[config.mk]
export PLATFORM = asap7
export DESIGN_NAME = div_seq
export DESIGN_NICKNAME = d
export VERILOG_FILES = /design/src/rtl/div_pkg.sv /design/src/rtl/div_step.sv /design/src/rtl/div_seq.sv
export SDC_FILE = /design/constraint.sdc
export NUM_CORES = 1
export LEC_CHECK = 0
export BUFFER_PORTS_ARGS = -buffer_cell BUFx2_ASAP7_75t_R
export CAP_MARGIN = 20
export CORE_MARGIN = 1
export CORE_UTILIZATION = 60
export CORNER = BC
export DETAILED_ROUTE_END_ITERATION = 8
export PLACE_DENSITY = 0.87
export SLEW_MARGIN = 40
export SYNTH_ARGS = -nofsm -noshare
export SYNTH_HDL_FRONTEND = slang
export SYNTH_SLANG_ARGS = --single-unit
[constraint.sdc]
# times in ps, capacitances in fF
create_clock -name clk -period 650 [get_ports clk]
set_input_delay 130 -clock clk [delete_from_list [all_inputs] [get_ports clk]]
set_output_delay 130 -clock clk [all_outputs]
set_load 1 [all_outputs]
[src/rtl/div_pkg.sv]
// Shared types and helpers for the sequential divider (and the multiplier that
// sits beside it on the HI/LO path).
package div_pkg;

    typedef enum logic [1:0] {
        IDLE = 2'd0,
        RUN  = 2'd1,
        FIX  = 2'd2,
        DONE = 2'd3
    } div_state_t;

    localparam int DIV_W_DEFAULT = 32;
    localparam int DIV_MAX_W     = 64;

    // Magnitude of a width-bit operand carried in a DIV_MAX_W container.
    // The most negative value maps to itself, which reads correctly as unsigned.
    function automatic logic [DIV_MAX_W-1:0] abs_w(
        input logic [DIV_MAX_W-1:0] value,
        input int unsigned          width,
        input logic                 signed_mode
    );
        logic [DIV_MAX_W-1:0] mask;
        logic                 sign;
        mask = (width >= DIV_MAX_W) ? '1
                                    : ((DIV_MAX_W'(1) << width) - DIV_MAX_W'(1));
        sign = |(value & (DIV_MAX_W'(1) << (width - 1)));
        if (signed_mode && sign) begin
            return (~value + DIV_MAX_W'(1)) & mask;
        end
        return value & mask;
    endfunction

endpackage

[src/rtl/div_step.sv]
// One restoring-division step: shift the next dividend bit into the partial
// remainder and subtract the divisor when it fits.
module div_step #(
    parameter int WIDTH = 32
) (
    input  logic [WIDTH:0]   rem,
    input  logic             dvd_msb,
    input  logic [WIDTH-1:0] divisor,
    output logic [WIDTH:0]   rem_next,
    output logic             q_bit
);

    localparam int RW = WIDTH + 1;

    logic [WIDTH+1:0] shifted;
    logic [WIDTH+1:0] divisor_ext;

    assign shifted     = {rem, dvd_msb};
    assign divisor_ext = {2'b00, divisor};
    assign q_bit       = (shifted >= divisor_ext);
    assign rem_next    = q_bit ? RW'(shifted - divisor_ext) : RW'(shifted);

endmodule

[src/rtl/div_seq.sv]
// Multi-cycle signed/unsigned integer divider: magnitudes are divided with a
// restoring loop, one quotient bit per clock, then signs are reapplied.
module div_seq
    import div_pkg::*;
#(
    parameter int WIDTH = DIV_W_DEFAULT
) (
    input  logic             clk,
    input  logic             divrst_n,
    input  logic             divstart,
    input  logic             divsigned,
    input  logic [WIDTH-1:0] diva,
    input  logic [WIDTH-1:0] divb,
    output logic             divbusy,
    output logic             divdone,
    output logic [WIDTH-1:0] divq,
    output logic [WIDTH-1:0] divr,
    output logic             divzero
);

    localparam int CNT_W = $clog2(WIDTH + 1);

    div_state_t       state_reg, state_next;
    logic [CNT_W-1:0] cnt_reg, cnt_next;
    logic [WIDTH:0]   rem_reg, rem_next;
    logic [WIDTH-1:0] dvd_reg, dvd_next;
    logic [WIDTH-1:0] bmag_reg, bmag_next;
    logic             qneg_reg, qneg_next;
    logic             rneg_reg, rneg_next;
    logic [WIDTH-1:0] divq_reg, divq_next;
    logic [WIDTH-1:0] divr_reg, divr_next;
    logic             zero_reg, zero_next;

    logic [DIV_MAX_W-1:0] a_ext, b_ext;
    logic [WIDTH-1:0]     a_mag, b_mag;
    logic [WIDTH:0]       step_rem;
    logic                 step_bit;
    logic                 accept;

    // Zero-extend operands into the package helper's fixed-width container.
    genvar gi;
    for (gi = 0; gi < DIV_MAX_W; gi++) begin : g_ext
        if (gi < WIDTH) begin : g_bit
            assign a_ext[gi] = diva[gi];
            assign b_ext[gi] = divb[gi];
        end else begin : g_pad
            assign a_ext[gi] = 1'b0;
            assign b_ext[gi] = 1'b0;
        end
    end

    assign a_mag = WIDTH'(abs_w(a_ext, WIDTH, divsigned));
    assign b_mag = WIDTH'(abs_w(b_ext, WIDTH, divsigned));

    div_step #(
        .WIDTH(WIDTH)
    ) u_step (
        .rem     (rem_reg),
        .dvd_msb (dvd_reg[WIDTH-1]),
        .divisor (bmag_reg),
        .rem_next(step_rem),
        .q_bit   (step_bit)
    );

    assign accept = divstart && ((state_reg == IDLE) || (state_reg == DONE));

    always_comb begin
        state_next = state_reg;
        cnt_next   = cnt_reg;
        rem_next   = rem_reg;
        dvd_next   = dvd_reg;
        bmag_next  = bmag_reg;
        qneg_next  = qneg_reg;
        rneg_next  = rneg_reg;
        divq_next  = divq_reg;
        divr_next  = divr_reg;
        zero_next  = zero_reg;

        case (state_reg)
            IDLE, DONE: begin
                if (accept) begin
                    qneg_next = divsigned & (diva[WIDTH-1] ^ divb[WIDTH-1]);
                    rneg_next = divsigned & diva[WIDTH-1];
                    dvd_next  = a_mag;
                    bmag_next = b_mag;
                    rem_next  = '0;
                    cnt_next  = CNT_W'(WIDTH);
                    zero_next = 1'b0;
                    if (divb == '0) begin
                        // Divide by zero skips the loop and reports the raw dividend.
                        state_next = DONE;
                        zero_next  = 1'b1;
                        divq_next  = '1;
                        divr_next  = diva;
                    end else begin
                        state_next = RUN;
                    end
                end
            end
            RUN: begin
                rem_next = step_rem;
                dvd_next = {dvd_reg[WIDTH-2:0], step_bit};
                cnt_next = cnt_reg - CNT_W'(1);
                if (cnt_reg == CNT_W'(1)) begin
                    state_next = FIX;
                end
            end
            FIX: begin
                divq_next  = qneg_reg ? -dvd_reg : dvd_reg;
                divr_next  = rneg_reg ? -rem_reg[WIDTH-1:0] : rem_reg[WIDTH-1:0];
                state_next = DONE;
            end
            default: begin
                state_next = IDLE;
            end
        endcase
    end

    always_ff @(posedge clk or negedge divrst_n) begin
        if (!divrst_n) begin
            state_reg <= IDLE;
            cnt_reg   <= '0;
            rem_reg   <= '0;
            dvd_reg   <= '0;
            bmag_reg  <= '0;
            qneg_reg  <= 1'b0;
            rneg_reg  <= 1'b0;
            divq_reg  <= '0;
            divr_reg  <= '0;
            zero_reg  <= 1'b0;
        end else begin
            state_reg <= state_next;
            cnt_reg   <= cnt_next;
            rem_reg   <= rem_next;
            dvd_reg   <= dvd_next;
            bmag_reg  <= bmag_next;
            qneg_reg  <= qneg_next;
            rneg_reg  <= rneg_next;
            divq_reg  <= divq_next;
            divr_reg  <= divr_next;
            zero_reg  <= zero_next;
        end
    end

    assign divbusy = (state_reg == RUN) || (state_reg == FIX);
    assign divdone = (state_reg == DONE);
    assign divq    = divq_reg;
    assign divr    = divr_reg;
    assign divzero = zero_reg;

endmodule

==> impl_metrics.ini, run 1 <==
[run_status]
status = completed

[die]
placeableCoreArea_um2 = 329
die_x_um = 20.3
die_height_um = 20.3
io-pin-count = 135
num_rows = 67
die_area_um2 = 411
initial_utilization = 0.608

[clock_tree]
cts.hold.buffers_added = 0
cts_resized = 0
clock_latency_ps = 67
tritoncts_buffer_count = 17
clock_pin_transition_on_the_worst_setup_and_hold_timing_paths_ps = 13
cts_root_buffer = BUFx4
ctsHtreeMaxLevel = 4
clock-sinks = 172
post_cts.repair.setup_buffers = 0
clockBufferDepth = 2
cts_tree = built

[routing]
detail_route.first_pass.iterations = 4
drc = 0
post_drt_via_cell_ratio = 7.98
wirelength_um = 4380
detail_route.iter0.violations = 439
vias = 14900
drt.antenna.violating_nets = 0
avgRoutedWirePerCell_um = 2.34

[power_and_ir_drop]
power_density_mw_per_mm2 = 8830
vdd.ir_drop.worst_uv = 3600
power.switching_mw = 0.740
power.combinational.fraction = 0.525
seq_power_share = 0.299
sw_frac_of_total = 0.378
power_frac_clock = 0.177
p_leak_nw = 144
internal-power_mw = 1.21

[grt]
grt_start_max_net_pins = 105
overflow = 0
grt_util_all_layers = 0.127
first_global_vias = 13400
wire_length_of_the_first_global_routing_pass_um = 6750

[synth]
ys_seq_area_frac = 0.326
leading_cell_types_by_count_after_synthesis = DFFASRHQNx1 (172), XNOR2x2 (148), INVx1 (140)
cell_area_synth_um2 = 200
netlist.area_leader.share = 0.326
yosys.area_share.simple = 0.178
count_of_synthesis_stage_warnings_from_yosys = 1
flops_latches_synth = 172
postSynth.asyncResetShare = 1.00
synth-xor-area-share = 0.134
syn_avg_cell_area_um2 = 0.135
netlist-cell-type-count = 45
postSynthCellCount = 1484
post-synth-top-count-cell = DFFASRHQNx1
synth_area_leaders = DFFASRHQNx1 (33%), XNOR2x2 (12%), OA21x2 (5.5%)
complex_gate_fraction_of_the_synthesized_area = 0.280
synth_comb_area_leader = compound AO/OA/AOI/OAI gates
top_reg_cell_synth = DFFASRHQNx1
post-synth-top-area-cell = DFFASRHQNx1
yosys.area_share.adder = 0.0115

[worst_setup_path]
r2r.worst_path.cells = 10
setup_slack_reg_to_reg_ps = 181
worstPathArrival_ps = 528
r2r-start = bmag_reg[26]
crit_fanout = 32
capturing_instance_or_port_of_the_critical_path = divq[29]
timing.rr.end = rem_reg[31]
worstSetupEndpointType = flip-flop
crit_type = in2reg
cp.required_ps = 695
cp-startpoint = divb[3]
start_kind = primary input

[cells_and_area]
final_layout_size_suffix_gt1_frac = 0.397
area_delta_synth_final_pct = 10.6
final.fill_count = 1603
multi_input_area_um2 = 121
num_antenna_cells = 0
finish.cell_count_without_fillers = 1870
postLayoutCoreUtil = 0.672
regArea_um2 = 65.2
finish.net_count = 1792
final_cell_area_um2 = 221
largest_register_ff_count = 33

[timing]
final_max_slew_viol_count = 0
layout_worst_path_cycle_share = 0.743
worst_pin_slew_ps = 166
timing_hold_violations_final = 0
fin_crit_ps = 483
fmaxAchievable_ghz = 2.07
rsz_0062_raised_after_global_routing = no
max-slew-margin-rel = 0.482
setup_violations = 0
tns_ps = 0
final.setup_skew_ps = 5.66

[placed_design]
place_congestion = 0.600
placement.cell_area_um2 = 214
hpwlAfterDp_um = 3320
port_buffers = 134
place_inst = 1832

[run]
max-cap-violations = 0

[min_path]
holdCritPathClass = reg2reg
critical path, stage by stage:
cell,delay [ps]
BUFx2,14
OR5x1,42
OR5x1,47
OR5x1,47
OR5x1,45
OR3x2,37
NOR2x2,13
AO21x1,23
NAND2x2,39
BUFx3,46
AOI22x1,15
metrics by stage:
| step | total power, mW | hold WS [ps] | worst slack (ps) |
|---|---|---|---|
| finish | 1.95 | 38.7 | 167 |
| global route | 2.01 | 39.9 | 164 |
| CTS | 1.94 | 38.7 | 178 |
| detailed placement | 1.60 | 38.5 | 114 |
| global placement | 1.58 | 38.2 | 120 |
| floorplan | 1.50 | 37.1 | 210 |
cell families after synthesis:
family	after synthesis
AOI/OAI and AO/OA	492
and+or+nand+nor	392
buffers and inverters	243
DFF	172
xor gates and xnor gates	167
adders and majority gates	17
other	1
power groups by stage:
| stage | Sequential (mW) | Combinational (mW) | Clock [mW] |
|---|---|---|---|
| 4_1_cts | 0.581 | 1.02 | 0.346 |
| 3_3_place_gp | 0.586 | 0.999 | 0 |
| 2_1_floorplan | 0.514 | 0.989 | 0 |
| 3_5_place_dp | 0.588 | 1.01 | 0 |
| 6_report | 0.584 | 1.03 | 0.345 |
| 5_1_grt | 0.589 | 1.06 | 0.358 |
how the worst min path moves through the flow:
stage | depth (start not counted) | start | end
finish | 1 | divq[17] | divq[17]
global route | 1 | divq[23] | divq[23]
CTS | 1 | divq[2] | divq[2]
detailed placement | 1 | divq[2] | divq[2]
global placement | 1 | divq[22] | divq[22]
floorplan | 1 | divq[10] | divq[10]
area by class of cell:
| type | instances | share of cell area |
|---|---|---|
| tie | 172 | 0.0340 |
| timing repair buffer | 152 | 0.0564 |
| clock buffer | 23 | 0.0184 |
| inverter | 140 | 0.0277 |
| tap | 134 | 0.0177 |
| clock inverter | 9 | 0.00606 |
| sequential | 172 | 0.295 |
| multi-input combinational | 1068 | 0.545 |
placed cells by master (no fill, tap or decap), drive strengths merged, types with 39 or more instances in the layout:
cell type and n:
NAND2 94, INV 147, AND2 92, BUF 175, AO21 137, AOI21 39
XNOR2 148, DFFASRHQN 172, OAI21 51, OA211 51, OA21 108, TIEHI 172
OR3 55, AND3 67
per-layer routing:
metal,GRT usage,part of all wire,routed length [um]
M2,0.274,0.31,1370
M3,0.287,0.54,2370
M4,0.0249,0.12,519
M5,0.0279,0.026,114
M6,0,0,0
M7,0,0,0
Power figures use the tool's default switching activity.
==> inputs of run 2 (changes only) <==
CORE_UTILIZATION = 55   (was 60)
PLACE_DENSITY = 0.84   (was 0.87)
clock period = 400 ps   (was 650 ps; I/O delays follow)
==> impl_metrics.ini, run 2 (synthesis results as in run 1) <==
[clock_tree]
tritoncts_buffer_count = 17
post_cts.repair.setup_buffers = 0
clock_pin_transition_on_the_worst_setup_and_hold_timing_paths_ps = 14
cts.hold.buffers_added = 0
clock-sinks = 172
ctsHtreeMaxLevel = 4
clockBufferDepth = 2
clock_latency_ps = 68
cts_resized = 0
cts_root_buffer = BUFx4
cts_tree = built

[power_and_ir_drop]
seq_power_share = 0.288
power_density_mw_per_mm2 = 14300
vdd.ir_drop.worst_uv = 5130
power_frac_clock = 0.181
power.switching_mw = 1.23
sw_frac_of_total = 0.383
internal-power_mw = 1.98
p_leak_nw = 146
power.combinational.fraction = 0.531
p_total_mw = 3.21

[die]
die_x_um = 21.1
die_area_um2 = 444
placeableCoreArea_um2 = 359
num_rows = 70
io-pin-count = 135
initial_utilization = 0.557
die_height_um = 21.1

[worst_setup_path]
worstSetupEndpointType = flip-flop
worstPathArrival_ps = 411
cp.required_ps = 450
start_kind = flip-flop
crit_fanout = 7
crit_type = reg2reg

[grt]
wire_length_of_the_first_global_routing_pass_um = 7040
grt_start_max_net_pins = 71
grt_util_all_layers = 0.124
overflow = 0
first_global_vias = 13800

[run_status]
status = completed

[timing]
worst_pin_slew_ps = 165
max-slew-margin-rel = 0.486
final_max_slew_viol_count = 0
fmaxAchievable_ghz = 2.78
rsz_0062_raised_after_global_routing = no
final.setup_skew_ps = 8.24
timing_hold_violations_final = 0
setup_violations = 0
fin_crit_ps = 360
layout_worst_path_cycle_share = 0.901

[routing]
m3_length_um = 2410
drc = 0
vias = 15100
detail_route.first_pass.iterations = 4
avgRoutedWirePerCell_um = 2.36
wirelength_um = 4510
drt.antenna.violating_nets = 0
dr_wl_m4_um = 565
post_drt_via_cell_ratio = 7.92
routedLengthm2_um = 1420
detail_route.iter0.violations = 361

[cells_and_area]
finish.net_count = 1824
postLayoutCoreUtil = 0.625
final_layout_size_suffix_gt1_frac = 0.408
most-common-layout-cells = DFFASRHQNx1 (172), TIEHIx1 (172), XNOR2x2 (148)
largest_register_ff_count = 33
multi_input_area_um2 = 121
regArea_um2 = 65.2
num_antenna_cells = 0
final.fill_count = 1838
area_delta_synth_final_pct = 12.2

[min_path]
holdCritPathClass = in2reg

[placed_design]
place_congestion = 0.608
hpwlAfterDp_um = 3500
port_buffers = 134

[run]
max-cap-violations = 0
## run 2: cell count changes in the layout (fill, tap and decap cells not counted), moves of 3 or more
cell          change
BUFx2             -4
CKINVDCx6p67      +4
BUFx6f            +3
BUFx3            +34
BUFx16f           -3
## run 2: worst paths after layout
check	startpoint	to	slack, ps	cells after the start
setup / recovery	dvd_reg[4]	divq[31]	40	10
setup reg to reg	dvd_reg[4]	divq[31]	40	10
hold reg to reg	divq[15]	divq[15]	38	1
max in group asynchronous	divrst_n	bmag_reg[30]	240	2
hold / removal	divb[30]	bmag_reg[30]	33	3
min in group asynchronous	divrst_n	divq[4]	35	1
## run 2: power groups by stage
stage	logic (mW)	clock network [mW]	registers (mW)
6_report	1.70	0.580	0.926
5_1_grt	1.76	0.602	0.935
4_1_cts	1.69	0.581	0.921
3_5_place_dp	1.69	0	0.934
3_3_place_gp	1.67	0	0.930
2_1_floorplan	1.61	0	0.835
## run 2: layout make-up
type	count	share of cell area
clock buffers	19	0.0166
clock inverters	13	0.0123
inverters	140	0.0273
multi-input cells	1068	0.537
flip-flops and latches	172	0.290
well taps	140	0.0182
tie cells	172	0.0335
repair buffers	184	0.0648
## run 2: stage by stage
stage | TNS, ps | hold WS [ps] | area (um2) | setup WS (ps) | std cells
5_1_grt | 0 | 29.7 | 225 | 33.3 | 1908
4_1_cts | 0 | 30.3 | 225 | 42.3 | 1908
6_report | 0 | 32.7 | 225 | 39.7 | 1908
3_5_place_dp | -404 | 38.5 | 218 | -13.9 | 1876
2_1_floorplan | 0 | 37.1 | 208 | 9.89 | 1655
3_3_place_gp | -296 | 38.2 | 218 | -10.6 | 1874
## run 2: worst max-delay path: stages, from the launching register on
cell         delay (ps)
DFFASRHQNx1          54
AND5x1               42
AND5x1               39
AND5x1               40
AND2x2               27
AND3x1               32
AND4x1               30
AND3x1               23
AO21x1               16
XNOR2x2              26
AOI22x1              11
## run 2: routing by layer
metal  part of all wire  vias up  global-route usage
M7              0.00022        -            0.000515
M3                 0.53     1149               0.279
M2                 0.31     8310               0.269
M5                0.025        2              0.0243
M6                    0        2                   0
M4                 0.13      101              0.0282
M1                    -     5538                   -
==> inputs of run 3 (changes only) <==
--- a/config.mk
+++ b/config.mk
@@ -8,5 +8,5 @@
 export BUFFER_PORTS_ARGS = -buffer_cell BUFx2_ASAP7_75t_R
 export CAP_MARGIN = 20
-export CORE_MARGIN = 1
+export CORE_MARGIN = 0.75
 export CORE_UTILIZATION = 55
 export CORNER = BC
==> constraint.sdc (replaced) <==
# times in ps, capacitances in fF
create_clock -name clk -period 400 [get_ports clk]
set_input_delay 60 -clock clk [delete_from_list [all_inputs] [get_ports clk]]
set_output_delay 60 -clock clk [all_outputs]
set_load 1 [all_outputs]
==> impl_metrics.ini, run 3 (synthesis results as in run 1) <==
[clock_tree]
cts_resized = 0
clock_latency_ps = 71
ctsHtreeMaxLevel = 4
clock-sinks = 172
tritoncts_buffer_count = 17
clockBufferDepth = 2
clock_pin_transition_on_the_worst_setup_and_hold_timing_paths_ps = 14
cts_tree = built
cts_root_buffer = BUFx4

[die]
die_area_um2 = 423
num_rows = 70
placeableCoreArea_um2 = 360
io-pin-count = 135
die_height_um = 20.6
die_x_um = 20.6
initial_utilization = 0.556

[cells_and_area]
final.fill_count = 1746
final_layout_size_suffix_gt1_frac = 0.405
finish.net_count = 1816
area_delta_synth_final_pct = 11.5
num_antenna_cells = 0
most-common-layout-cells = DFFASRHQNx1 (172), TIEHIx1 (172), XNOR2x2 (148)
largest_register_ff_count = 33
postLayoutCoreUtil = 0.619

[power_and_ir_drop]
p_leak_nw = 146
vdd.ir_drop.worst_uv = 5070
power_density_mw_per_mm2 = 14300

[grt]
grt_start_max_net_pins = 61
first_global_vias = 13500
grt_util_all_layers = 0.124
overflow = 0
wire_length_of_the_first_global_routing_pass_um = 6840

[timing]
final.setup_skew_ps = 12.1
fmaxAchievable_ghz = 2.73
fin_crit_ps = 366
timing_hold_violations_final = 0
postLayoutSetupSlackWorst_ps = 33.9
worst_pin_slew_ps = 144
rsz_0062_raised_after_global_routing = no
max-slew-margin-rel = 0.551
tns_ps = 0
layout_worst_path_cycle_share = 0.915
final_max_slew_viol_count = 0
final.hold.worst_slack_ps = 8.94
setup_violations = 0

[routing]
post_drt_via_cell_ratio = 7.93
detail_route.iter0.violations = 435
wirelength_um = 4370
drt.antenna.violating_nets = 0
avgRoutedWirePerCell_um = 2.30
m3_length_um = 2270
drc = 0
routedLengthm2_um = 1420
dr_wl_m4_um = 526
detail_route.first_pass.iterations = 4
vias = 15100

[worst_setup_path]
worstSetupEndpointType = flip-flop
setup_slack_reg_to_reg_ps = 34
r2r-start = bmag_reg[0]
cp.required_ps = 450
crit_fanout = 13
start_kind = flip-flop
worstPathArrival_ps = 416
crit_type = reg2reg
cp-startpoint = bmag_reg[0]

[placed_design]
hpwlAfterDp_um = 3350
dp_slack_ps = 3.21
port_buffers = 134
place_congestion = 0.599

[run]
max-cap-violations = 0

[run_status]
status = completed

[min_path]
holdCritPathClass = in2async
[run 3: cell count changes in the layout (fill, tap and decap cells not counted), sizes merged]
cell,delta
BUF,-6
CKINVDC,-4
INV,+1
[run 3: final cells by class]
class	count	area, um2	share of cell area
clock buffer	21	3.92	0.0176
clock inverter	10	1.40	0.00627
inverter	140	6.12	0.0274
multi-input combinational	1068	121	0.541
sequential	172	65.2	0.292
tap	140	4.08	0.0183
tie	172	7.52	0.0337
timing repair buffer	176	14.2	0.0638
[run 3: critical path: stages, from the launching register on]
cell and delay, ps:
DFFASRHQNx1 51, INVx1 16, AND2x2 19, FAx1 21
MAJx2 28, OA211x2 28, NAND2x1 20, AO211x2 32
AO21x1 27, AND2x2 35, OA31x2 33, AND4x1 22
AO221x1 15
[run 3: power breakdown]
part | switching (mW) | internal, mW
Sequential | 0.211 | 0.708
Clock | 0.265 | 0.290
Combinational | 0.726 | 0.987
Total | 1.20 | 1.99
[run 3: worst paths after layout]
check	end	cells past startpoint
min in group clk	bmag_reg[30]	3
max in group asynchronous	rem_reg[17]	5
worst min-delay path	dvd_reg[3]	3
worst min register to register	divq[18]	1
worst max register to register	rem_reg[31]	12
worst max-delay path	rem_reg[31]	12
[run 3: what timing repair did]
item                                   CTS  global route
setup buffers                            0             0
hold buffers                             0             2
endpoints found under the hold margin    0             4
[run 3: stage by stage]
stage | instances | area [um2] | total power, mW
after floorplan | 1655 | 208 | 2.44
after global placement | 1862 | 217 | 2.60
after detailed placement | 1864 | 217 | 2.62
after CTS | 1895 | 222 | 3.17
after global routing | 1899 | 223 | 3.28
final | 1899 | 223 | 3.19
[run 3: routing by layer]
layer,GRT usage,part of all wire
M2,0.280,0.33
M3,0.267,0.52
M4,0.0206,0.12
M5,0.0334,0.035
M6,0,0
M7,0,0
